**src/rtl/sar_search.sv**
```systemverilog
// sar_search: binary-search initiator that locates a comparator's b operand
// from its grth/lsth/eq flags, reporting the value found and the probes used.
module sar_search #(
   parameter int W = 3
) (
   input  logic                     clk,
   input  logic                     rst,
   input  logic                     start,
   input  logic                     grth,
   input  logic                     lsth,
   input  logic                     eq,
   output logic [W-1:0]             probe,
   output logic                     busy,
   output logic                     done,
   output logic                     err,
   output logic [W-1:0]             found,
   output logic [$clog2(W+2)-1:0]   steps
);
   localparam int SW = $clog2(W+2);
   typedef enum logic [1:0] {IDLE, PROBE, DONE, ERR} state_t;
   state_t state_q, state_d;
   logic [W:0] lo_q, lo_d, hi_q, hi_d, pe;
   logic [W-1:0] probe_q, probe_d, found_q, found_d;
   logic [SW-1:0] steps_q, steps_d;
   always_comb begin
      state_d = state_q;
      lo_d = lo_q;
      hi_d = hi_q;
      probe_d = probe_q;
      found_d = found_q;
      steps_d = steps_q;
      pe = {1'b0, probe_q};
      case (state_q)
         IDLE: if (start) begin
            lo_d = '0;
            hi_d = {1'b0, {W{1'b1}}};
            probe_d = {1'b0, {(W-1){1'b1}}};
            found_d = '0;
            steps_d = '0;
            state_d = PROBE;
         end
         PROBE: begin
            steps_d = steps_q + 1'b1;
            // a flag that would push lo past hi means the comparator lied
            if (eq && !grth && !lsth) begin
               found_d = probe_q;
               state_d = DONE;
            end
            else if (grth && !lsth && !eq && pe != lo_q) hi_d = pe - 1'b1;
            else if (lsth && !grth && !eq && pe != hi_q) lo_d = pe + 1'b1;
            else state_d = ERR;
            if (state_d == PROBE) probe_d = W'((lo_d + hi_d) >> 1);
         end
         default: state_d = IDLE;
      endcase
   end
   always_ff @(posedge clk) begin
      if (rst) begin
         state_q <= IDLE;
         lo_q <= '0;
         hi_q <= '0;
         probe_q <= '0;
         found_q <= '0;
         steps_q <= '0;
      end else begin
         state_q <= state_d;
         lo_q <= lo_d;
         hi_q <= hi_d;
         probe_q <= probe_d;
         found_q <= found_d;
         steps_q <= steps_d;
      end
   end
   assign probe = probe_q;
   assign found = found_q;
   assign steps = steps_q;
   assign busy = state_q == PROBE;
   assign done = state_q == DONE;
   assign err = state_q == ERR;
endmodule

```
**config.mk**
```make
export PLATFORM = asap7
export DESIGN_NAME = sar_search
export DESIGN_NICKNAME = d
export VERILOG_FILES = /design/src/rtl/sar_search.sv
export SDC_FILE = /design/constraint.sdc
export NUM_CORES = 1
export LEC_CHECK = 0
export BUFFER_PORTS_ARGS = -buffer_cell BUFx2_ASAP7_75t_R
export CORE_MARGIN = 1
export CORE_UTILIZATION = 45
export CORNER = TC
export DETAILED_ROUTE_END_ITERATION = 12
export PLACE_DENSITY = 0.66
export SLEW_MARGIN = 20
export SYNTH_ARGS = -nofsm -noshare
export SYNTH_HDL_FRONTEND = slang
export SYNTH_SLANG_ARGS = --single-unit
```
**constraint.sdc**
```tcl
# times in ps, capacitances in fF
create_clock -name clk -period 609 [get_ports clk]
set_input_delay 121.8 -clock clk [delete_from_list [all_inputs] [get_ports clk]]
set_output_delay 121.8 -clock clk [all_outputs]
set_load 3 [all_outputs]
```
**asap7_excerpts/config.mk**
```make
# Excerpt of asap7/config.mk
# A value set with ?= is a default, which the design's own settings replace.
export DONT_USE_CELLS          = *x1p*_ASAP7* *xp*_ASAP7*
export DONT_USE_CELLS          += SDF* ICG*
export PLACE_DENSITY ?= 0.60
export MIN_ROUTING_LAYER       ?= M2
export MIN_CLK_ROUTING_LAYER   ?= M4
export MAX_ROUTING_LAYER       ?= M7
```
**asap7_excerpts/tech.lef**
```lef
# Excerpt of asap7/lef/asap7_tech_1x_201209.lef
LAYER M1
  TYPE ROUTING ;
  DIRECTION VERTICAL ;
  PITCH 0.036 ;
  WIDTH 0.018 ;
END M1
LAYER M2
  TYPE ROUTING ;
  DIRECTION HORIZONTAL ;
  WIDTH 0.018 ;
  PITCH 0.045 0.036 ;
END M2
LAYER M3
  TYPE ROUTING ;
  DIRECTION VERTICAL ;
  PITCH 0.036 ;
  WIDTH 0.018 ;
END M3
LAYER M4
  TYPE ROUTING ;
  DIRECTION HORIZONTAL ;
  PITCH 0.048 ;
  WIDTH 0.024 ;
END M4
LAYER M5
  TYPE ROUTING ;
  DIRECTION VERTICAL ;
  PITCH 0.048 ;
  WIDTH 0.024 ;
END M5
LAYER M6
  TYPE ROUTING ;
  DIRECTION HORIZONTAL ;
  PITCH 0.064 ;
  WIDTH 0.032 ;
END M6
LAYER M7
  TYPE ROUTING ;
  DIRECTION VERTICAL ;
  PITCH 0.064 ;
  WIDTH 0.032 ;
  TYPE ROUTING ;
  DIRECTION VERTICAL ;
END M7
# Excerpt of asap7/lef/asap7sc7p5t_28_R_1x_220121a.lef
SITE asap7sc7p5t
  CLASS CORE ;
  SIZE 0.054 BY 0.270 ;
END asap7sc7p5t
```
**asap7_excerpts/setRC.tcl**
```tcl
# Excerpt of asap7/setRC.tcl
# Resistance in kohm and capacitance in fF, per um of wire. Final timing uses extracted values instead.
set_layer_rc -layer M2 -resistance 4.62311E-02 -capacitance 1.84542E-01
set_layer_rc -layer M3 -resistance 3.63251E-02 -capacitance 1.53955E-01
set_layer_rc -layer M4 -resistance 2.03083E-02 -capacitance 1.89434E-01
set_layer_rc -layer M5 -resistance 1.93005E-02 -capacitance 1.71593E-01
set_layer_rc -layer M6 -resistance 1.18619E-02 -capacitance 1.76146E-01
set_layer_rc -layer M7 -resistance 1.25311E-02 -capacitance 1.47030E-01
set_wire_rc -signal -resistance 3.23151E-02 -capacitance 1.73323E-01
set_wire_rc -clock -resistance 5.13971E-02 -capacitance 1.44549E-01
```
**asap7_excerpts/cells.lib**
```liberty
/* Parts of the Liberty data used for synthesis and timing (excerpt, values as in the source). It
   holds, for a selection of cell families, the type with the most total area after synthesis of run
   1. It also covers part of the worst setup path after synthesis of run 1. Some of that path's arcs
   have their delay table, in full. Units and nominal conditions, the same in each file, are given
   once. Everything else is left out. */
/* asap7/lib/NLDM/asap7sc7p5t_INVBUF_RVT_TT_nldm_220122.lib.gz */
library (asap7sc7p5t_INVBUF_RVT_TT_nldm_211120) {
  delay_model : table_lookup;
  capacitive_load_unit (1,ff);
  leakage_power_unit : "1pW";
  time_unit : "1ps";
  voltage_unit : "1V";
  input_threshold_pct_fall : 50;
  input_threshold_pct_rise : 50;
  nom_temperature : 25;
  nom_voltage : 0.7;
  output_threshold_pct_fall : 50;
  output_threshold_pct_rise : 50;
  slew_lower_threshold_pct_fall : 10;
  slew_lower_threshold_pct_rise : 10;
  slew_upper_threshold_pct_fall : 90;
  slew_upper_threshold_pct_rise : 90;
  operating_conditions (PVT_0P7V_25C) {
    process : 1;
    temperature : 25;
    voltage : 0.7;
  }
  lu_table_template (delay_template_7x7_x1) {
    variable_1 : input_net_transition;
    variable_2 : total_output_net_capacitance;
  }
  cell (BUFx6f_ASAP7_75t_R) {
    area : 0.1458;
    pin (Y) {
      direction : output;
      function : "A";
      max_capacitance : 184.32;
      timing () {
        related_pin : "A";
        timing_sense : positive_unate;
        timing_type : combinational;
        cell_fall (delay_template_7x7_x1) {
          index_1 ("5, 10, 20, 40, 80, 160, 320");
          index_2 ("2.88, 5.76, 11.52, 23.04, 46.08, 92.16, 184.32");
          values ( \
            "15.8558, 18.1043, 21.8641, 28.5753, 41.4033, 66.7055, 117.228", \
            "17.6858, 19.9362, 23.7036, 30.4251, 43.2495, 68.5685, 119.083", \
            "21.2604, 23.4789, 27.2467, 33.9522, 46.7578, 72.028, 122.543", \
            "27.2737, 29.6023, 33.501, 40.2615, 53.0502, 78.4474, 128.971", \
            "35.5785, 38.1133, 42.1747, 49.1103, 61.9839, 87.2891, 137.748", \
            "46.8189, 49.6562, 54.0969, 61.3466, 74.2953, 99.6163, 150.213", \
            "62.2754, 65.5446, 70.569, 78.3292, 91.6669, 116.761, 167" \
          );
        }
      }
    }
    pin (A) {
      direction : input;
      capacitance : 1.20287;
    }
  }
  cell (INVx1_ASAP7_75t_R) {
    area : 0.04374;
    leakage_power () {
      value : 51.1588;
    }
    pin (Y) {
      direction : output;
      function : "!A";
      max_capacitance : 46.08;
    }
    pin (A) {
      direction : input;
      capacitance : 0.619928;
    }
  }
}
/* asap7/lib/NLDM/asap7sc7p5t_SEQ_RVT_TT_nldm_220123.lib */
library (asap7sc7p5t_SEQ_RVT_TT_nldm_220123) {
  cell (DFFHQNx1_ASAP7_75t_R) {
    area : 0.2916;
    leakage_power () {
      value : 229.737;
    }
    pin (QN) {
      direction : output;
      function : "IQN";
      max_capacitance : 46.08;
    }
    pin (CLK) {
      direction : input;
      capacitance : 0.474736;
    }
    pin (D) {
      direction : input;
      capacitance : 0.558822;
    }
    ff (IQN,IQNN) {
      clocked_on : "CLK";
      next_state : "!D";
    }
  }
}
/* asap7/lib/NLDM/asap7sc7p5t_SIMPLE_RVT_TT_nldm_211120.lib.gz */
library (asap7sc7p5t_SIMPLE_RVT_TT_nldm_211120) {
  lu_table_template (delay_template_7x7_x1) {
    variable_1 : input_net_transition;
    variable_2 : total_output_net_capacitance;
  }
  cell (AND3x1_ASAP7_75t_R) {
    area : 0.08748;
    pin (Y) {
      direction : output;
      function : "(A * B * C)";
      max_capacitance : 46.08;
      timing () {
        related_pin : "C";
        timing_sense : positive_unate;
        timing_type : combinational;
        cell_fall (delay_template_7x7_x1) {
          index_1 ("5, 10, 20, 40, 80, 160, 320");
          index_2 ("0.72, 1.44, 2.88, 5.76, 11.52, 23.04, 46.08");
          values ( \
            "15.2217, 17.9227, 22.8361, 32.3047, 51.0386, 88.4037, 163.031", \
            "17.0598, 19.7513, 24.6789, 34.1354, 52.8242, 90.1979, 164.866", \
            "20.4921, 23.1757, 28.1149, 37.596, 56.3429, 93.7186, 168.351", \
            "25.9776, 28.7748, 33.8401, 43.3522, 62.1222, 99.5001, 174.129", \
            "33.5416, 36.483, 41.5734, 51.1135, 69.9449, 107.366, 182.001", \
            "43.6568, 46.8735, 52.1871, 61.8455, 80.6515, 118.115, 192.813", \
            "57.1916, 60.8755, 66.6782, 76.5294, 95.3139, 132.64, 207.373" \
          );
        }
      }
    }
    pin (A) {
      direction : input;
      capacitance : 0.589755;
    }
    pin (B) {
      direction : input;
      capacitance : 0.553015;
    }
    pin (C) {
      direction : input;
      capacitance : 0.55229;
    }
  }
  cell (OR3x1_ASAP7_75t_R) {
    area : 0.08748;
    leakage_power () {
      value : 98.7865;
    }
    pin (Y) {
      direction : output;
      function : "(A) + (B) + (C)";
      max_capacitance : 46.08;
      timing () {
        related_pin : "C";
        timing_sense : positive_unate;
        timing_type : combinational;
        cell_fall (delay_template_7x7_x1) {
          index_1 ("5, 10, 20, 40, 80, 160, 320");
          index_2 ("0.72, 1.44, 2.88, 5.76, 11.52, 23.04, 46.08");
          values ( \
            "27.9606, 31.5357, 37.4773, 47.77, 66.8839, 104.335, 178.991", \
            "29.074, 32.6708, 38.621, 48.8835, 68.0187, 105.477, 180.134", \
            "31.1625, 34.7543, 40.6799, 50.9759, 70.111, 107.56, 182.219", \
            "34.8504, 38.4776, 44.4442, 54.7112, 73.8859, 111.315, 185.969", \
            "40.131, 43.9123, 50.0861, 60.5315, 79.814, 117.305, 191.944", \
            "47.9471, 51.9898, 58.5046, 69.3361, 88.8213, 126.511, 201.259", \
            "60.1479, 64.6324, 71.6151, 82.9485, 102.859, 140.383, 215.225" \
          );
        }
      }
    }
    pin (A) {
      direction : input;
      capacitance : 0.591509;
    }
    pin (B) {
      direction : input;
      capacitance : 0.553062;
    }
    pin (C) {
      direction : input;
      capacitance : 0.553348;
    }
  }
  cell (XNOR2x1_ASAP7_75t_R) {
    area : 0.17496;
    leakage_power () {
      value : 232.348;
    }
    pin (Y) {
      direction : output;
      function : "(A * B) + (!A * !B)";
      max_capacitance : 46.08;
    }
    pin (A) {
      direction : input;
      capacitance : 1.51956;
    }
    pin (B) {
      direction : input;
      capacitance : 1.51635;
    }
  }
}
```
* After elaboration in Yosys (flattened, before gate mapping) *
Cells that the tools add are included.

cells by class
  shifts and indexed selects = 0
  multipliers = 0
  muxes and demuxes = 24
  bitwise logic cells = 0
  reduce and logical (&&, ||, !) cells = 16
  divide/modulo/power cells = 0
  $lt $le $gt $ge = 0
  eq/ne operators = 9
  add/sub/neg operators = 4

operators with widths
  operator               number
  $mux W4                9
  $pmux W3 S2            3
  $pmux W4 S2            2
  $mux W3                4
  $mux W2                5
  $logic_and A1 B1 Y1    8
  $ne A3 B4 Y1           2
  $reduce_and A3 Y1      2
  $add A3 B1 Y4 const B  1
  $add A4 B4 Y4          1
  $eq A2 B1 Y1 const B   2
  $eq A2 B2 Y1 const B   2
  $ne A2 B1 Y1 const B   2
  $pmux W2 S2            1
  $sub A3 B1 Y4 const B  1
  $add A3 B1 Y3 const B  1
  $logic_not A1 Y1       3
  $logic_not A2 Y1       1
  $ne A2 B2 Y1 const B   1
  $reduce_and A2 Y1      1
  $reduce_bool A2 Y1     1

storage, ports and cells
  latch bits = 0
  logic and storage cells = 59
  RAM bits = 0
  register bits after elaboration = 19
  output and inout port bits = 12
  input port bits = 6
  memory bits (read-only) = 0
  memories = 0

* Logic depth before layout (Yosys ltp) *
Gate-level depths: netlist of run 1.

  depth after elaboration = 11
  depth in mapped cells = 10

* Worst setup path after synthesis of run 1 *
OpenSTA, ideal clock, no wires.

  kind = in2reg
  start = input port lsth
  end = register probe_q[0] (netlist: probe[0])
  path slack = 236.6 ps
  cell stages on the path = 9
  data arrival time = 366.8 ps
  buffers on the path = 2
  required time = 603.5 ps
  setup time = 5.5 ps
  path through = INVx1 -> OR3x1 -> BUFx2 -> OR3x1 -> AO221x1 -> BUFx6f -> FAx1 -> OR4x1 -> AND3x1

on the way
  cells in the longest elaborated chain, start to end = 10
  elaborated cells on any way between the ends = 25

ends and longest elaborated chain
  element                                                  line        RTL
  start, declared                                          10          input logic lsth,
  $logic_and A1 B1 Y1 or $logic_not A1 Y1 (tied branches)  50, 45, 49
  $logic_and A1 B1 Y1 (on tied branches) (2 in series)     50, 49
  $mux W4 (tied with other cells)                          50          else if (lsth && !grth && !eq && pe != hi_q) lo_d = pe + 1'b1;
  $mux W4 or $mux W2 (tied branches)                       49          else if (grth && !lsth && !eq && pe != lo_q) hi_d = pe - 1'b1;
  $mux W4 or $mux W2 (tied branches)                       45          if (eq && !grth && !lsth) begin
  $mux W4 or $mux W2 (tied branches)                       33          case (state_q)
  $add A4 B4 Y4 or $eq A2 B1 Y1 (tied branches)            52          if (state_d == PROBE) probe_d = W'((lo_d + hi_d) >> 1);
  $mux W3 or $ne A2 B1 Y1 (tied branches)                  n/a
  $pmux W3 S2 or $reduce_and A3 Y1 (tied branches)         n/a
  end signal, assigned                                     69          probe_q <= probe_d;
  end, declared                                            23          logic [W-1:0] probe_q, probe_d, found_q, found_d;

Several ways; a longest one is shown, not always the timed one. The select of a mux whose other input is x is not followed.
A chain may end at the register's enable or synchronous reset.

* Worst setup path in the final report of run 1 *
  start = register probe_q[0] (netlist: probe[0])
  end = register probe_q[0] (netlist: probe[0])

on the way
  cells in the longest elaborated chain, start to end = 9
  elaborated cells on any way between the ends = 23

ends and longest elaborated chain
  element
  branches (longest 9 deep; another with $add A3 B1 Y4)

Several ways; the timed one is not identified. The select of a mux whose other input is x is not followed.

* The excerpt's cells in the synthesized netlist of run 1 *
cells by type
  cell type                      number  area of all instances (um^2)
  DFFHQNx1                       19      5.540
  OR3x1                          15      1.312
  XNOR2x1                        7       1.225
  INVx1                          26      1.137
  BUFx6f                         5       0.729
  AND3x1                         6       0.525
  types not in the excerpt (28)  91      10.264
  all cells                      169     20.733

* Slew, load and delay along the worst setup path after synthesis of run 1 *
OpenSTA, ideal clock, no wires.

launch
  kind = in2reg
  arrival at the input port = 121.8 ps

arc by arc
  cell type  timing arc  edges         input slew (ps)  load capacitance (fF)  arc delay (ps)  arrival at the output (ps)
  INVx1      A -> Y      rise -> fall  0.0              0.55                   3.8             125.6
  OR3x1      C -> Y      fall -> fall  4.7              0.53                   27.0            152.5
  BUFx2      A -> Y      fall -> fall  10.8             6.35                   29.8            182.3
  OR3x1      C -> Y      fall -> fall  25.6             0.96                   33.4            215.7
  AO221x1    A2 -> Y     fall -> fall  13.7             1.20                   34.0            249.7
  BUFx6f     A -> Y      fall -> fall  15.5             5.77                   21.9            271.6
  FAx1       CI -> CON   fall -> rise  11.3             0.97                   22.5            294.0
  FAx1       CON -> SN   rise -> fall  38.1             0.55                   16.7            310.8
  OR4x1      C -> Y      fall -> fall  23.0             0.54                   38.6            349.4
  AND3x1     C -> Y      fall -> fall  12.9             0.56                   17.5            366.8

end of the path
  data arrival time = 366.8 ps
  required time = 603.5 ps
  path slack = 236.6 ps

==> out/metrics.csv, run 1 <==
stage,metric,value,unit
yosys,async_reset_ff_share,0,%
layout,layout-drive-gt1-share,31.6,%
yosys,ys_ff_latch,19,
cts,clk_latency,47,ps
setup_path,worstSetupStartpointType,flip-flop,
grt,grt_first_pass_wirelength,653,um
setup_path,critPathMaxFanout,10,
power,pwr_density_cell,4340,nW/um^2
sta,rsz0062_at_grt,no,
setup_path,critical_path_arrival,438,ps
cts,cts_setup_buffers,0,
cts,clk_pin_slew,34,ps
power,ir_worst_vdd,0.872,mV
sta,fin_setup_tns,0,ps
yosys,yosysWarnings,1,
die,die_w,8.79,um
routing,via_count,1513,
yosys,syn_avg_cell_area,0.123,sq um
cts,cts_tree,done,
routing,drc_errors,0,
cts,clkSinkCount,19,
die,start_util,47.4,%
grt,grt_usage,6.65,%
layout,multi_input_comb_area,12.6,sq um
sta,maxSlewHeadroom,66.3,%
outcome,status,finished clean,
power,total_power,0.0974,mW
sta,period_share,65.5,%
grt,overflow,0,
yosys,ys.flop_type,DFFHQNx1,
yosys,synth_cell_types,34,
power,power.leakage,19.0,nW
layout,insertedDiodeCount,0,
setup_path,reg2reg_from,probe[0],
sta,worst_slew_pin_slew,108,ps
sta,period_needed,399,ps
cts,htree_levels,1,
cts,cts_buffers,3,
worst_hold_path,min_from,hi_q[3],
worst_hold_path,min_path_type,reg -> reg,
yosys,syn-instance-count,169,
sta,fin_worst_skew,3.79,ps
routing,vias_per_cell,6.72,
yosys,ys_seq_area_share,26.7,%
placement,dp.final_hpwl,310,um
placement,place_congestion,0.510,
placement,numPortBuffers,17,
grt,grt-busiest-layer,M2,
cts,cts_buffer_depth,2,
setup_path,path_class,reg -> reg,
sta,setup_viol,0,
setup_path,end_kind,flip-flop,
sta,fmax,2510,MHz
die,ios,18,
setup_path,worstPathRequired,648,ps
die,die_h,8.79,um
yosys,yosysTopAreaCell,DFFHQNx1,
cts,root_buffer,BUFx2,
grt,grt_pass1_vias,1393,
yosys,synth.top_cells.by_area,"DFFHQNx1 (27%), OR3x1 (6.3%), XNOR2x1 (5.9%)",
cts,hold_buffers,0,
sta,finalHoldViolations,0,
die,die_area,77.2,sq um
routing,dr.pass1.iters,4,
routing,drt_iter0_drc,58,
layout,layout.cells.most_common,INVx1,
die,rows,24,
layout,area_delta_synth_final,8.16,%
grt,grt_max_degree,12,
layout,final_cell_mix,"INVx1 (26), BUFx2 (20), DFFHQNx1 (19), OR3x1 (15), OA21x2 (10)",
routing,drt-total-wl,392,um
layout,num-fill-cells,241,
yosys,synth_top_area_share,26.7,%
yosys,syn_nets,176,
die,core,43.7,sq um
layout,fin_nets,185,
job,cap_violations,0,
yosys,synth_area,20.7,sq um
routing,antenna_left,0,
setup_path,cp-startpoint,probe[0],
grt,use_m2,14.7,%
routing,routedWlPerCell,1.74,um
layout,regArea,5.54,sq um
grt,m3_usage,13.2,%
grt,grtUsagem4,1.98,%
sta,final-max-slew-violation-count,0,
cts,cts-resized-gates,0,
## area by class of cell
class,instances,share of cell area [%]
clock buffer,4,1.89
inverter,27,5.33
multi-input combinational,110,56.3
sequential,19,24.7
tap,48,6.24
timing repair buffer,17,5.53
## power breakdown
group / switching [mW] / total [mW] / leakage, nW / internal, mW
clock: 0.0118 / 0.0238 / 0.512 / 0.0120
sequential: 0.00377 / 0.0430 / 4.22 / 0.0392
combinational: 0.0169 / 0.0307 / 14.2 / 0.0137
## metrics by stage
stage	std cells	setup WS, ps	area (sq um)	hold WS (ps)	utilization (%)
final	225	210	22.4	57.9	51.3
after global routing	225	195	22.4	58.0	51.3
after CTS	225	212	22.4	56.4	51.3
after detailed placement	221	195	22.0	57.2	50.3
after global placement	221	201	22.0	56.7	50.3
after floorplan	169	237	20.7	53.5	-
## worst max-delay path: stages (launching register included)
cell      delay, ps
DFFHQNx1        101
XNOR2x1          39
AND4x1           64
OR3x1            30
AO221x1          53
FAx1             52
OR4x1            23
AND3x1           24
## registers in the layout, indices dropped and copies added (netlist names)
register and flops:
hi_q 4, lo_q 4, found 3, probe 3, steps 3, state_q 2
## synthesized netlist by cell type (3+ instances only)
| master | count |
|---|---|
| AND2x2 | 8 |
| AND3x1 | 6 |
| AND4x1 | 5 |
| AO221x1 | 5 |
| BUFx2 | 6 |
| BUFx6f | 5 |
| DFFHQNx1 | 19 |
| INVx1 | 26 |
| NOR2x1 | 7 |
| OA211x2 | 4 |
| OA21x2 | 10 |
| OAI21x1 | 9 |
| OAI22x1 | 4 |
| OR2x2 | 4 |
| OR3x1 | 15 |
| OR4x1 | 5 |
| XNOR2x1 | 7 |
| XNOR2x2 | 3 |
## logic make-up (layout without fill, tap and decap cells)
kind of cell	count (synthesis)	in the layout	share of synthesized area, %
AOI/OAI and AO/OA	41	41	25.0
xor gates and xnor gates	11	11	9.00
adders and majority gates	2	2	1.62
buffers and inverters	40	48	12.4
DFF	19	19	26.7
and+or+nand+nor	56	56	25.2
## per-layer routing
| metal | part of all wire (%) | vias up | routed length [um] |
|---|---|---|---|
| M3 | 49 | 92 | 194 |
| M7 | 0 | - | 0 |
| M5 | 3.6 | 0 | 14 |
| M2 | 38 | 818 | 148 |
| M6 | 0 | 0 | 0 |
| M1 | - | 585 | - |
| M4 | 8.7 | 18 | 34 |
## path summary, 6_finish.rpt
path / to / slack, ps / cells past startpoint
max: probe[0] / 210 / 7
min: hi_q[3] / 58 / 1
max reg2reg: probe[0] / 210 / 7
min reg2reg: hi_q[3] / 58 / 1
Power figures use the tool's default switching activity.
==> inputs of run 2 (changes only) <==
- PLACE_DENSITY: 0.66 -> 0.68
- clock period: 609 -> 340 ps (I/O delays scaled with it)
==> run 2 against run 1 <==
Effect of this change:
- the run now ends with setup timing unresolved
- final area up 8.3%
- worst setup slack lost 210 ps
- routed wire length rose by 6.4%
- clock power increased by 82%
- clock skew is 0.63 ps higher
- die area is the same
- first-iteration DRC count is 22% lower
- power rose by 91%
- sequential power grew 72%
- critical path type unchanged
- largest cell class unchanged
- largest power group unchanged
==> out/metrics.csv, run 2 (same netlist as run 1, synthesis figures left out) <==
stage,metric,value,unit,change
sta,holdWs,40.5,ps,was 57.9 ps
setup_path,reg2reg_from,probe[0],,unchanged
layout,fin_nets,204,,was 185
sta,maxSlewHeadroom,79.4,%,was 66.3%
sta,final-max-slew-violation-count,0,,unchanged
power,p_sw,0.0614,mW,was 0.0325 mW
power,swShare,33.0,%,was 33.4%
layout,layout-drive-gt1-share,38.8,%,was 31.6%
layout,fin_cells,244,,was 225
sta,fin_ws,-3.46,ps,was 210 ps
setup_path,worst_r2r_path_depth,8,,was 7
die,core,43.7,sq um,unchanged
die,ios,18,,unchanged
grt,grt_pass1_vias,1529,,was 1393
setup_path,path_class,reg -> reg,,unchanged
setup_path,cp-startpoint,probe[0],,unchanged
grt,grt_usage,6.98,%,was 6.65%
power,pwr_density_cell,7670,nW/um^2,was 4340 nW/um^2
power,pwr-share-clk,23.2,%,was 24.4%
setup_path,worstSetupStartpointType,flip-flop,,unchanged
setup_path,end_kind,flip-flop,,unchanged
placement,dp_cells,236,,was 221
grt,overflow,0,,unchanged
sta,period_needed,343,ps,was 399 ps
sta,fmax,2910,MHz,was 2510 MHz
sta,period_share,101,%,was 65.5%
power,ir_worst_vdd,1.97,mV,was 0.872 mV
routing,drc_errors,0,,unchanged
routing,wl_m4,41,um,was 34 um
power,p_int,0.125,mW,was 0.0649 mW
cts,root_buffer,BUFx2,,unchanged
grt,m3_usage,14.4,%,was 13.2%
routing,dr.pass1.iters,3,,was 4
routing,drt-total-wl,417,um,was 392 um
die,die_h,8.79,um,unchanged
grt,grt_max_degree,12,,unchanged
die,die_area,77.2,sq um,unchanged
sta,finalHoldViolations,0,,unchanged
cts,cts_buffers,3,,unchanged
power,comb_power_share,37.0,%,was 31.5%
cts,clk_latency,47,ps,about the same
routing,antenna_left,0,,unchanged
die,start_util,47.4,%,unchanged
routing,vias_per_cell,6.68,,was 6.72
routing,drt_iter0_drc,45,,was 58
sta,setup_viol,2,,was 0
worst_hold_path,min_path_type,in -> reg,,was reg -> reg
layout,final_cell_mix,"INVx1 (26), BUFx2 (20), DFFHQNx1 (18), BUFx3 (17), OR3x1 (15)",,"was INVx1 (26), BUFx2 (20), DFFHQNx1 (19), OR3x1 (15), OA21x2 (10)"
cts,htree_levels,1,,unchanged
grt,grt_first_pass_wirelength,692,um,was 653 um
cts,cts_buffer_depth,2,,unchanged
sta,worst_slew_pin_slew,65.8,ps,was 108 ps
outcome,status,finished with violations,,was finished clean
grt,use_m2,15.2,%,was 14.7%
job,cap_violations,0,,unchanged
cts,clkSinkCount,19,,unchanged
layout,top_regs,"hi_q x4, lo_q x4",,unchanged
cts,hold_buffers,0,,unchanged
cts,clk_pin_slew,36,ps,was 34 ps
power,total_power,0.186,mW,was 0.0974 mW
placement,dp.final_hpwl,334,um,was 310 um
setup_path,critical_path_arrival,389,ps,was 438 ps
placement,numPortBuffers,17,,unchanged
placement,place_congestion,0.492,,was 0.510
die,die_w,8.79,um,unchanged
power,seq_power_share,39.8,%,was 44.1%
placement,pre_cts_ws,-0.286,ps,was 195 ps
layout,layout.cells.most_common,INVx1,,unchanged
worst_hold_path,holdPathEnd,found[2],,was hi_q[3]
routing,routedWlPerCell,1.71,um,was 1.74 um
setup_path,reg2reg_slack,-3,ps,was 210 ps
sta,fin_worst_skew,4.42,ps,was 3.79 ps
setup_path,critPathMaxFanout,7,,was 10
layout,insertedDiodeCount,0,,unchanged
worst_hold_path,hold_depth,2,,was 1
setup_path,worstPathRequired,385,ps,was 648 ps
sta,rsz0062_at_grt,yes,,was no
power,power.leakage,22.3,nW,was 19.0 nW
die,rows,24,,unchanged
grt,grt-busiest-layer,M2,,unchanged
layout,area_delta_synth_final,17.1,%,was 8.16%
setup_path,r2r-end,probe[1],,was probe[0]
routing,dr_wl_m3,213,um,was 194 um
outcome,violations,setup timing,,
cts,cts_tree,done,,unchanged
routing,wl_m2,146,um,was 148 um
worst_hold_path,min_from,rst,,was hi_q[3]
routing,via_count,1631,,was 1513
grt,grtUsagem4,1.55,%,was 1.98%
==> run 2: cell count changes in the layout (fill, tap and decap cells not counted), sizes merged <==
cell,previous run,this run
BUF,21,40
==> run 2: cell type report <==
| cell class | instances | area (sq um) |
|---|---|---|
| multi-input cells | 110 | 12.7 |
| flip-flops and latches | 19 | 5.55 |
| repair buffers | 36 | 3.02 |
| well taps | 48 | 1.40 |
| fillers | 221 | 19.5 |
| inverters | 27 | 1.20 |
| clock buffers | 4 | 0.423 |
==> run 2: power by group through the flow <==
stage | sequential (mW) | clock (mW) | combinational, mW
6_report | 0.0740 | 0.0432 | 0.0688
2_1_floorplan | 0.0755 | 0 | 0.0582
5_1_grt | 0.0742 | 0.0451 | 0.0714
4_1_cts | 0.0742 | 0.0436 | 0.0666
3_3_place_gp | 0.0773 | 0 | 0.0630
3_5_place_dp | 0.0774 | 0 | 0.0637
==> run 2: timing repair <==
action	4_1_cts	5_1_grt
setup buffers	2	2
endpoints found under the setup margin	2	3
gates resized for setup	1	1
pin swaps	6	3
==> run 2: metrics by stage <==
stage	util (%)	setup TNS, ps	instance area, sq um
floorplan	-	0	20.7
global placement	53.4	0	23.4
detailed placement	53.4	-0.286	23.4
CTS	55.1	-2.81	24.1
global route	55.5	-28.5	24.3
finish	55.5	-4.46	24.3
==> run 2: worst max path at each step <==
stage                          end  slack, ps  cells after the start
after floorplan           probe[0]         18                     10
after global placement    probe[1]          2                      8
after detailed placement  probe[1]       -0.3                      8
after CTS                 probe[1]         -1                      9
after global routing      probe[1]        -11                      9
final                     probe[1]         -3                      8
==> run 2: critical path: stages, from the launching register on <==
cell	delay [ps]
DFFHQNx1	75
XNOR2x1	30
AND4x1	58
BUFx3	31
OR3x1	23
AND2x2	30
XNOR2x1	24
XNOR2x2	36
OA211x2	33
==> run 2: layer usage <==
metal	share of wire, %	vias to the layer above
M2	35	870
M5	3.6	0
M1	-	623
M6	0	0
M4	9.8	15
M7	0	-
M3	51	123
==> inputs of run 3 (changes only) <==
- CELL_PAD_IN_SITES_DETAIL_PLACEMENT: not set -> 1
- CELL_PAD_IN_SITES_GLOBAL_PLACEMENT: not set -> 2
- CORE_UTILIZATION: 45 -> 34
- PLACE_DENSITY: 0.68 -> not set
- PLACE_DENSITY_LB_ADDON: not set -> 0.1
==> run 3 against run 2 <==
Effect of this change:
- the run now ends clean
- power down 4.7%
- core utilization fell by 14 points
- non-clock buffer count is the same
- worst hold slack better by 3.2 ps
- clock skew fell by 0.87 ps
- final area up 0.96%
- routed wire length increased by 13%
- critical path depth unchanged
- combinational power about the same
- global-route usage decreased by 0.66 points
- critical endpoint unchanged
==> out/metrics.csv, run 3 (same netlist as run 1, synthesis figures left out) <==
stage,metric,value,unit,change
outcome,status,finished clean,,was finished with violations
setup_path,worstSetupStartpointType,flip-flop,,unchanged
grt,grt_usage,6.32,%,was 6.98%
sta,period_share,97.9,%,was 101%
sta,fmax,3000,MHz,was 2910 MHz
cts,cts_buffer_depth,2,,unchanged
setup_path,cp_slowest_cell,DFFHQNx2,,was DFFHQNx1
routing,drc_errors,0,,unchanged
setup_path,critical_path_arrival,379,ps,was 389 ps
grt,grt_first_pass_wirelength,775,um,was 692 um
die,start_util,35.3,%,was 47.4%
sta,fin_worst_skew,3.55,ps,was 4.42 ps
job,cap_violations,0,,unchanged
power,ir_worst_vdd,1.49,mV,was 1.97 mV
die,ios,18,,unchanged
placement,numPortBuffers,17,,unchanged
cts,htree_levels,1,,unchanged
cts,clkSinkCount,19,,unchanged
setup_path,crit_top_cell,XNOR2x1,,unchanged
setup_path,critPathMaxStageDelay,80,ps,was 75 ps
setup_path,end_kind,flip-flop,,unchanged
routing,drt-total-wl,473,um,was 417 um
layout,final_cell_mix,"INVx1 (26), BUFx2 (21), BUFx3 (18), DFFHQNx1 (16), OR3x1 (15)",,"was INVx1 (26), BUFx2 (20), DFFHQNx1 (18), BUFx3 (17), OR3x1 (15)"
layout,layout-drive-gt1-share,41.3,%,was 38.8%
sta,finalHoldViolations,0,,unchanged
layout,fin_nets,204,,unchanged
sta,period_needed,333,ps,was 343 ps
die,die_w,9.81,um,was 8.79 um
sta,rsz0062_at_grt,no,,was yes
layout,layout.cells.most_common,INVx1,,unchanged
grt,grt_pass1_vias,1581,,was 1529
cts,clk_pin_slew,35,ps,was 36 ps
routing,vias_per_cell,6.19,,was 6.68
sta,worst_slew_pin_slew,69.2,ps,was 65.8 ps
setup_path,cp_top_family,simple AND/OR/NAND/NOR gates,,unchanged
cts,cts_tree,done,,unchanged
cts,cts_buffers,3,,unchanged
power,pwr_density_cell,7230,nW/um^2,was 7670 nW/um^2
routing,routedWlPerCell,1.88,um,was 1.71 um
die,die_h,9.81,um,was 8.79 um
placement,place_congestion,0.550,,was 0.492
grt,overflow,0,,unchanged
setup_path,worstPathRequired,386,ps,was 385 ps
setup_path,path_cells,"XNOR2x1, AND4x1, BUFx3, OR3x1, AND2x2, XNOR2x1, XNOR2x2, OA211x2",,unchanged
layout,top_regs,"hi_q x4, lo_q x4",,unchanged
cts,hold_buffers,0,,unchanged
sta,fin_setup_tns,0,ps,was -4.46 ps
setup_path,crit_buf_inv,1,,unchanged
routing,antenna_left,0,,unchanged
setup_path,critPathMaxFanout,6,,was 7
die,rows,28,,was 24
die,die_area,96.2,sq um,was 77.2 sq um
sta,maxSlewHeadroom,78.4,%,was 79.4%
cts,clk_latency,47,ps,about the same
cts,root_buffer,BUFx2,,unchanged
cts,cts_setup_buffers,0,,was 2
worst_hold_path,min_path_type,in -> reg,,unchanged
sta,final-max-slew-violation-count,0,,unchanged
sta,setup_viol,0,,was 2
routing,dr.pass1.iters,4,,was 3
placement,dp_cells,248,,was 236
power,total_power,0.177,mW,was 0.186 mW
routing,via_count,1561,,was 1631
layout,fin_cells,252,,was 244
layout,insertedDiodeCount,0,,unchanged
die,core,58.8,sq um,was 43.7 sq um
power,power.leakage,22.3,nW,about the same
routing,drt_iter0_drc,12,,was 45
setup_path,path_class,reg -> reg,,unchanged
layout,area_delta_synth_final,18.2,%,was 17.1%
placement,dp.final_hpwl,379,um,was 334 um
grt,grt_max_degree,11,,was 12
run 3: final timing paths:
kind              endpoint  cells after the start  slack [ps]     start
setup / recovery  probe[1]                      8           7  probe[2]
hold reg to reg    lo_q[3]                      1          57   lo_q[3]
hold / removal    found[2]                      2          44       rst
setup reg to reg  probe[1]                      8           7  probe[2]
run 3: report_power, final:
part	leakage, nW	total (mW)	switching, mW	internal [mW]
clock	0.273	0.0336	0.0216	0.0120
combinational	17.7	0.0687	0.0361	0.0326
sequential	4.38	0.0750	0.00456	0.0704
run 3: layout make-up:
cell class              instances  area, sq um
inverters                      27         1.20
repair buffers                 36         2.96
fillers                       390         34.3
multi-input cells             110         12.8
well taps                      56         1.63
flip-flops and latches         19         5.58
clock buffers                   4        0.292
run 3: metal layers:
metal | global-route usage [%] | routed length [um]
M2 | 14.8 | 202
M3 | 12.9 | 237
M7 | 0 | 0
M5 | 1.48 | 10
M4 | 1.17 | 22
M6 | 0 | 0
run 3: what timing repair did:
item                       CTS  global route
hold endpoints to repair     0             0
resized for setup            1             7
setup endpoints to repair    2             3
run 3: worst register-to-register path, delay by kind of cell, from the launching register on:
kind                   cells  stage delay [ps]
AND/OR/NAND/NOR            3              100
XOR/XNOR                   3               92
buffers and inverters      1               30
AO/OA/AOI/OAI              1               30
flip-flops                 1               80
run 3: through the flow:
step	hold slack, ps	area, sq um	util, %	worst slack (ps)
finish	43.7	24.5	41.7	7.15
global route	41.3	24.5	41.7	0.325
CTS	42.7	24.2	41.2	3.19
detailed placement	59.0	23.9	40.6	0.171
global placement	58.4	23.9	40.6	1.36
floorplan	53.5	20.7	-	17.5
